==> src/rtl/sram_pkg.sv <==
// Shared SRAM bus defaults and small helpers for the request controller
// and any SRAM model that pairs with it.
package sram_pkg;

    localparam int unsigned SRAM_ADDR_WIDTH = 8;
    localparam int unsigned SRAM_DATA_WIDTH = 32;

    localparam int unsigned RSP_DEPTH_MIN = 2;
    localparam int unsigned RSP_DEPTH_MAX = 16;

    // Increment a buffer pointer, wrapping at depth (depth need not be a power of two).
    function automatic int unsigned wrap_inc(input int unsigned ptr, input int unsigned depth);
        return ((ptr + 32'd1) >= depth) ? 32'd0 : (ptr + 32'd1);
    endfunction

endpackage

==> src/rtl/sram_rsp_fifo.sv <==
// Read-response buffer: circular store with occupancy count and
// pointers that wrap modulo the configured depth.
module sram_rsp_fifo
    import sram_pkg::*;
#(
    parameter int unsigned DATA_WIDTH = SRAM_DATA_WIDTH,
    parameter int unsigned RSP_DEPTH  = 2
) (
    input  logic                               clk,
    input  logic                               rst,
    input  logic                               push,
    input  logic                               pop,
    input  logic [DATA_WIDTH-1:0]              din,
    output logic [DATA_WIDTH-1:0]              dout,
    output logic [$clog2(RSP_DEPTH + 1)-1:0]   count
);

    localparam int unsigned CNT_W = $clog2(RSP_DEPTH + 1);
    localparam int unsigned PTR_W = $clog2(RSP_DEPTH);

    logic [DATA_WIDTH-1:0] mem [RSP_DEPTH];
    logic [PTR_W-1:0]      wr_ptr;
    logic [PTR_W-1:0]      rd_ptr;
    logic                  empty;
    logic                  full;
    logic                  do_push;
    logic                  do_pop;

    assign empty   = (count == '0);
    assign full    = (count == CNT_W'(RSP_DEPTH));
    assign do_pop  = pop && !empty;
    // Upstream credit gating keeps push-when-full from ever happening.
    assign do_push = push && (!full || do_pop);

    // Pointer and occupancy state
    always_ff @(posedge clk) begin
        if (rst) begin
            wr_ptr <= '0;
            rd_ptr <= '0;
            count  <= '0;
        end else begin
            if (do_push) begin
                wr_ptr <= PTR_W'(wrap_inc(32'(wr_ptr), RSP_DEPTH));
            end
            if (do_pop) begin
                rd_ptr <= PTR_W'(wrap_inc(32'(rd_ptr), RSP_DEPTH));
            end
            case ({do_push, do_pop})
                2'b10:   count <= count + CNT_W'(1);
                2'b01:   count <= count - CNT_W'(1);
                default: count <= count;
            endcase
        end
    end

    // Storage carries no reset; validity is tracked by count alone.
    always_ff @(posedge clk) begin
        if (do_push) begin
            mem[wr_ptr] <= din;
        end
    end

    assign dout = mem[rd_ptr];

endmodule

==> src/rtl/sram_req_ctrl.sv <==
// Request front end for a single-port SRAM with registered read data;
// reads are buffered in a credit-controlled response FIFO.
module sram_req_ctrl
    import sram_pkg::*;
#(
    parameter int unsigned ADDR_WIDTH = SRAM_ADDR_WIDTH,
    parameter int unsigned DATA_WIDTH = SRAM_DATA_WIDTH,
    parameter int unsigned RSP_DEPTH  = 2
) (
    input  logic                  clk,
    input  logic                  rst,
    input  logic                  req_valid,
    output logic                  req_ready,
    input  logic                  req_we,
    input  logic [ADDR_WIDTH-1:0] req_addr,
    input  logic [DATA_WIDTH-1:0] req_wdata,
    output logic                  rsp_valid,
    input  logic                  rsp_ready,
    output logic [DATA_WIDTH-1:0] rsp_rdata,
    output logic                  sram_cs,
    output logic                  sram_rwb,
    output logic [ADDR_WIDTH-1:0] sram_addr,
    output logic [DATA_WIDTH-1:0] sram_wdata,
    input  logic [DATA_WIDTH-1:0] sram_rdata
);

    localparam int unsigned CNT_W = $clog2(RSP_DEPTH + 1);
    localparam int unsigned CRD_W = CNT_W + 1;

    if (RSP_DEPTH < RSP_DEPTH_MIN || RSP_DEPTH > RSP_DEPTH_MAX) begin : g_bad_depth
        $error("sram_req_ctrl: RSP_DEPTH must be in 2..16");
    end

    logic                  rd_pend;
    logic [CNT_W-1:0]      fifo_count;
    logic [DATA_WIDTH-1:0] fifo_dout;
    logic [CRD_W-1:0]      credit;
    logic                  req_fire;
    logic                  rd_fire;
    logic                  rsp_fire;

    // Credit counts both buffered responses and the read still in flight
    // inside the SRAM, so ready depends on registered state only.
    assign credit    = CRD_W'(fifo_count) + CRD_W'(rd_pend);
    assign req_ready = (credit < CRD_W'(RSP_DEPTH)) && !rst;

    assign req_fire  = req_valid && req_ready;
    assign rd_fire   = req_fire && !req_we;

    assign sram_cs    = req_fire;
    assign sram_rwb   = req_we;
    assign sram_addr  = req_addr;
    assign sram_wdata = req_wdata;

    assign rsp_valid = (fifo_count != '0) && !rst;
    assign rsp_rdata = rsp_valid ? fifo_dout : '0;
    assign rsp_fire  = rsp_valid && rsp_ready;

    // One-cycle marker aligning the SRAM's registered read data with the push.
    always_ff @(posedge clk) begin
        if (rst) begin
            rd_pend <= 1'b0;
        end else begin
            rd_pend <= rd_fire;
        end
    end

    sram_rsp_fifo #(
        .DATA_WIDTH (DATA_WIDTH),
        .RSP_DEPTH  (RSP_DEPTH)
    ) u_rsp_fifo (
        .clk   (clk),
        .rst   (rst),
        .push  (rd_pend),
        .pop   (rsp_fire),
        .din   (sram_rdata),
        .dout  (fifo_dout),
        .count (fifo_count)
    );

    // Outstanding reads can never exceed the buffer space.
    always_ff @(posedge clk) begin
        if (!rst) begin
            assert (credit <= CRD_W'(RSP_DEPTH));
        end
    end

endmodule

==> config.mk <==
export PLATFORM = asap7
export DESIGN_NAME = sram_req_ctrl
export DESIGN_NICKNAME = d
export VERILOG_FILES = /design/src/rtl/sram_pkg.sv /design/src/rtl/sram_rsp_fifo.sv /design/src/rtl/sram_req_ctrl.sv
export SDC_FILE = /design/constraint.sdc
export NUM_CORES = 1
export LEC_CHECK = 0
export BUFFER_PORTS_ARGS = -buffer_cell BUFx4_ASAP7_75t_R
export CAP_MARGIN = 25
export CELL_PAD_IN_SITES_DETAIL_PLACEMENT = 0
export CELL_PAD_IN_SITES_GLOBAL_PLACEMENT = 1
export CORE_UTILIZATION = 41
export CORNER = BC
export DETAILED_ROUTE_END_ITERATION = 12
export PLACE_DENSITY_LB_ADDON = 0.1
export RECOVER_POWER = 50
export SYNTH_ARGS = -nofsm -noshare
export SYNTH_HDL_FRONTEND = slang
export SYNTH_HIERARCHICAL = 1
export SYNTH_MINIMUM_KEEP_SIZE = 0
export SYNTH_SLANG_ARGS = --single-unit
==> constraint.sdc <==
# times in ps, capacitances in fF
create_clock -name clk -period 480 [get_ports clk]
set_input_delay 24 -clock clk [delete_from_list [all_inputs] [get_ports clk]]
set_output_delay 24 -clock clk [all_outputs]
set_load 5 [all_outputs]
==> impl_metrics.toml, run 1 <==
[yosys]
synth_area_um2 = 52.6
ys_ff_latch = 70
yosysMostFrequentCell = "OA21x2"
yosys_warnings = 33
synth_cells = 427
synth_largest_area_cell = "DFFHQNx1"
synth_area_leaders = "DFFHQNx1, OA21x2, NAND2x1"
synth_top_area_share_pct = 38.8
ys_async_sr_fraction_pct = 0
synth-seq-area-share_pct = 38.8
synth-main-ff-cell = "DFFHQNx1"
ys_types = 23
synth_common_cells = "OA21x2, DFFHQNx1, NAND2x1, BUFx2, AND2x2"
synthesis.nets = 504
avgSynthCellArea_um2 = 0.123

[power_and_ir_drop]
p_seq_share_pct = 50.0
p_switching_uw = 174
leakagePower_uw = 0.0378
clkPwrFrac_pct = 21.7
internal_power_uw = 494
peakVddDrop_v = 0.00440
p_sw_share_pct = 26.0
power_density_nw_per_um2 = 11100
p_comb_share_pct = 28.2

[hold_path]
whs_endpoint = "rd_pend$_SDFF_PP0_"
worstHoldStart = "req_we"
hold-path-cell-count = 4
hold_path_class = "in2reg"

[placement]
portBuffers = 72
pre_cts_slack_ps = 137
place_congestion = 0.507
hpwl_um = 588
dpl_cell_area_um2 = 56.2

[routing]
vias = 3427
wl_per_cell_um = 1.63
viasPerCell = 6.05
drt_iter0_markers = 32
antenna_left = 0
totalWireLength_um = 925
drc_errors = 0
first_pass_iters = 4

[setup_path]
path_max_fanout = 64
start_kind = "register"
end_kind = "primary output"
crit_chain = "OA21x2, AND2x2, BUFx4"
crit_type = "reg2out"
worstReg2RegStart = "u_rsp_fifo/count[0]$_SDFFE_PP0P_"
crit_slowest_cell = "DFFHQNx1"
r2r_end = "u_rsp_fifo/mem[1][29]$_DFFE_PP_"
rr_worst_depth = 7
crit_arrival_ps = 338
worstPathRequired_ps = 456
critPathMaxStageDelay_ps = 202
rrSetupSlack_ps = 136

[flow_run]
cap_violations = 1

[floorplan]
initial_utilization_pct = 42.1
rows = 41
core_area_um2 = 125
die-height_um = 13.3
pin_count = 153
die_area_um2 = 178
die_w_um = 13.3

[layout]
nets = 556
postLayoutCellArea_um2 = 60.3
final_layout_size_suffix_gt1_share_pct = 55.6
final_core_util_pct = 48.3
n_antenna_cell = 0
area_growth_pct = 14.7
num-fill-cells = 679
multi_input_area_um2 = 23.9
seq_area_um2 = 20.4

[timing]
period_minus_slack_ps = 362
worst_pin_slew_ps = 403
max-slew-margin-rel_pct = -26.0
min_period_over_period_pct = 75.5
tns_ps = 0
drv_slew = 65
finalWorstSetupSlack_ps = 118
rsz0062_at_grt = "no"
hold_viol_final = 0
whs_ps = 7.73
clock_skew_ps = 2.60
setup_violations = 0
max_freq_mhz = 2760

[clocking]
root_buffer = "BUFx4"
cts_tree = "built"
cts-htree-levels = 3
ctsResizeCount = 0
clk-insertion-delay-late_ps = 46
cts_buffer_depth = 2
clk_pin_slew_worst_paths_ps = 16
postCtsSetupRepairBufs = 0
cts_inserted_buffers = 9
cts_sinks = 70

[run_status]
outcome = "finished, violations left"
violations = "capacitance limit, slew limit"

[grt]
grt-ovfl-total = 0
grt_max_degree = 65
grt_use_total_pct = 6.69
first_global_vias = 3331
grt_pass1_wl_um = 1520
-- registers in the layout, indices dropped and copies added, names as in the netlist, named ones only --
| name | cells |
|---|---|
| u_rsp_fifo/rd_ptr | 1 |
| rd_pend | 1 |
| u_rsp_fifo/wr_ptr | 1 |
| u_rsp_fifo/mem | 64 |
| u_rsp_fifo/count | 2 |
-- power groups by stage --
stage               clock [uW]  sequential (uW)  combinational, uW
floorplan                    0              339                179
global placement             0              342                181
detailed placement           0              342                182
CTS                        148              334                189
global route               154              337                198
finish                     145              334                188
-- through the flow --
| step | cells | power, uW |
|---|---|---|
| global route | 566 | 689 |
| global placement | 514 | 522 |
| CTS | 565 | 671 |
| finish | 566 | 667 |
| floorplan | 427 | 518 |
| detailed placement | 514 | 524 |
-- critical path, delay by kind of cell (launching register included) --
kind,cells,cell delay (ps)
AOI/OAI and AO/OA,1,43
buffers and inverters,1,21
DFF,1,202
and+or+nand+nor,1,15
-- kinds of logic (layout without fill, tap and decap cells) --
group	count (synthesis)	count (layout)	share of synthesized area (%)
AO/OA/AOI/OAI	105	105	21.1
XOR/XNOR	3	3	0.942
buffers and inverters	109	166	15.7
flip-flops	70	70	38.8
AND/OR/NAND/NOR	140	140	23.4
-- final cells by class --
type,count,area share [%]
well taps,82,3.96
repair buffers,110,16.9
flip-flops and latches,70,33.8
inverters,40,3.02
multi-input cells,248,39.7
clock buffers,16,2.59
-- timing repair --
item / CTS / global route
endpoints found under the setup margin: 0 / 0
hold endpoints to repair: 34 / 1
hold buffers: 35 / 1
-- layer usage --
layer  vias to the layer above  wire length [um]  GRT usage, %
M3                         154               420          12.7
M7                           -                 0             0
M5                           0                52          3.39
M2                        1751               396          14.7
M1                        1425                 -             -
M4                          97                56          2.26
M6                           0                 0             0
-- cells in the final DEF (no fill, tap or decap), drive strengths merged --
cell type	synthesis	final
OR4	1	1
AO31	2	2
OR3	33	33
AOI211	2	2
AND2	37	37
OA21	97	97
AND4	1	1
NOR2	1	1
OA211	1	1
INV	40	40
DFFHQN	70	70
AO21	3	3
AND3	1	1
NAND2	66	66
BUF	69	126
XOR2	3	3
-- worst max-delay path by stage --
stage	startpoint	endpoint	depth (start not counted)
floorplan	u_rsp_fifo/count[0]$_SDFFE_PP0P_	u_rsp_fifo/wr_ptr$_SDFFE_PP0P_	9
global placement	u_rsp_fifo/count[0]$_SDFFE_PP0P_	u_rsp_fifo/mem[1][25]$_DFFE_PP_	7
detailed placement	u_rsp_fifo/count[0]$_SDFFE_PP0P_	u_rsp_fifo/mem[1][18]$_DFFE_PP_	7
CTS	u_rsp_fifo/count[0]$_SDFFE_PP0P_	u_rsp_fifo/mem[1][23]$_DFFE_PP_	7
global route	register	rsp_rdata[16]	4
finish	register	rsp_rdata[5]	3
Power figures use the tool's default switching activity.
==> inputs of run 2 (changes only) <==
- CORE_UTILIZATION: 41 -> 34
- clock period: 480 -> 300 ps (I/O delays scaled with it)
==> impl_metrics.toml, run 2 (synthesized netlist as in run 1, its figures left out) <==
[run_status]
outcome = "complete, no violations"

[routing]
antenna_left = 0
vias = 3658
totalWireLength_um = 1060
drc_errors = 0
drt_iter0_markers = 41
first_pass_iters = 2
viasPerCell = 5.97
wl_m4_um = 83
m2Wirelength_um = 437
wl_per_cell_um = 1.72
m3_length_um = 462

[setup_path]
worstPathRequired_ps = 338
crit_chain = "INVx1, OA21x2, AND2x2, INVx1, AO31x2, BUFx2, OR3x1, OA21x2"
start_kind = "register"
critPathMaxStageDelay_ps = 55
crit_arrival_ps = 298
crit_slowest_cell = "DFFHQNx1"
path_max_fanout = 33
end_kind = "register"
crit_type = "reg2reg"

[floorplan]
die_w_um = 14.4
die-height_um = 14.4
die_area_um2 = 208
core_area_um2 = 150
initial_utilization_pct = 35.0
pin_count = 153
rows = 45

[layout]
final_core_util_pct = 42.3
largest_reg_flops = 64
nets = 596
num-fill-cells = 823
reg.largest.list = "u_rsp_fifo/mem x64, u_rsp_fifo/count x2"
n_antenna_cell = 0
area_growth_pct = 21.0
largest_register = "u_rsp_fifo/mem"
layout_common_cells = "OA21x2, BUFx4, BUFx2"
final_common_cell = "OA21x2"
multi_input_area_um2 = 23.9
final_layout_size_suffix_gt1_share_pct = 59.1
finalNonFillerCells = 613
seq_area_um2 = 20.4

[grt]
grt_use_total_pct = 6.32
first_global_vias = 3437
grt_max_degree = 35
grt_pass1_wl_um = 1650
grt-ovfl-total = 0

[power_and_ir_drop]
leakagePower_uw = 0.0403
internal_power_uw = 807
peakVddDrop_v = 0.00288
p_comb_share_pct = 28.7
clkPwrFrac_pct = 22.2
power_density_nw_per_um2 = 17100
p_seq_share_pct = 49.1
p_sw_share_pct = 25.8
p_switching_uw = 281

[timing]
whs_ps = 4.38
max_freq_mhz = 3860
rsz0062_at_grt = "no"
setup_violations = 0
clock_skew_ps = 2.13
period_minus_slack_ps = 259
max-slew-margin-rel_pct = 66.6
drv_slew = 0
worst_pin_slew_ps = 107
hold_viol_final = 0
min_period_over_period_pct = 86.5
tns_ps = 0

[placement]
portBuffers = 72
dp_cells = 528
hpwl_um = 679
place_congestion = 0.504

[clocking]
ctsResizeCount = 0
postCtsHoldBufs = 69
root_buffer = "BUFx4"
cts_tree = "built"
cts_inserted_buffers = 9
clk-insertion-delay-late_ps = 46
cts_sinks = 70
postCtsSetupRepairBufs = 0
cts_buffer_depth = 2
clk_pin_slew_worst_paths_ps = 15
cts-htree-levels = 3

[flow_run]
cap_violations = 0

[hold_path]
hold_path_class = "in2reg"
run 2: cell types whose count changed in the layout (fill, tap and decap cells not counted), sizes merged:
cell  before  now
BUF      126  165
run 2: path summary, 6_finish.rpt:
| check | from | endpoint | slack (ps) | depth (start not counted) |
|---|---|---|---|---|
| max | u_rsp_fifo/count[0]$_SDFFE_PP0P_ | u_rsp_fifo/mem[1][12]$_DFFE_PP_ | 41 | 8 |
| max reg2reg | u_rsp_fifo/count[0]$_SDFFE_PP0P_ | u_rsp_fifo/mem[1][12]$_DFFE_PP_ | 41 | 8 |
| min reg2reg | u_rsp_fifo/mem[0][10]$_DFFE_PP_ | u_rsp_fifo/mem[0][10]$_DFFE_PP_ | 47 | 2 |
| min | rst | u_rsp_fifo/count[0]$_SDFFE_PP0P_ | 4 | 4 |
run 2: critical path, delay by kind of cell, from the launching register on:
family	cells	cell delay, ps
AO/OA/AOI/OAI	3	59
flip-flops	1	55
buffers and inverters	3	85
AND/OR/NAND/NOR	2	41
run 2: final cells by class:
class | count | share of cell area, %
tap | 90 | 4.12
inverter | 40 | 2.86
clock buffer | 15 | 2.52
timing repair buffer | 150 | 20.8
sequential | 70 | 32.1
multi-input combinational | 248 | 37.6
run 2: routing by layer:
metal  vias up  share of wire (%)  global-route usage [%]
M3         182                 44                    11.6
M5           6                6.7                    3.54
M2        1848                 41                    13.6
M7           -                  0                       0
M1        1504                  -                       -
M4         118                7.9                    2.32
M6           0              0.095                  0.0916
run 2: through the flow:
step                      power (uW)  cell area (um2)  worst slack (ps)
final                           1090             63.6              40.6
after global routing            1120             63.6              32.0
after CTS                       1100             63.7              45.1
after detailed placement         840             57.1              57.1
after global placement           840             57.1              60.3
after floorplan                  829             52.6              88.8
run 2: power groups by stage:
stage                     combinational (uW)  sequential (uW)  clock (uW)
final                                    312              534         241
after global routing                     328              538         259
after CTS                                315              535         246
after detailed placement                 293              547           0
after global placement                   293              547           0
after floorplan                          286              543           0
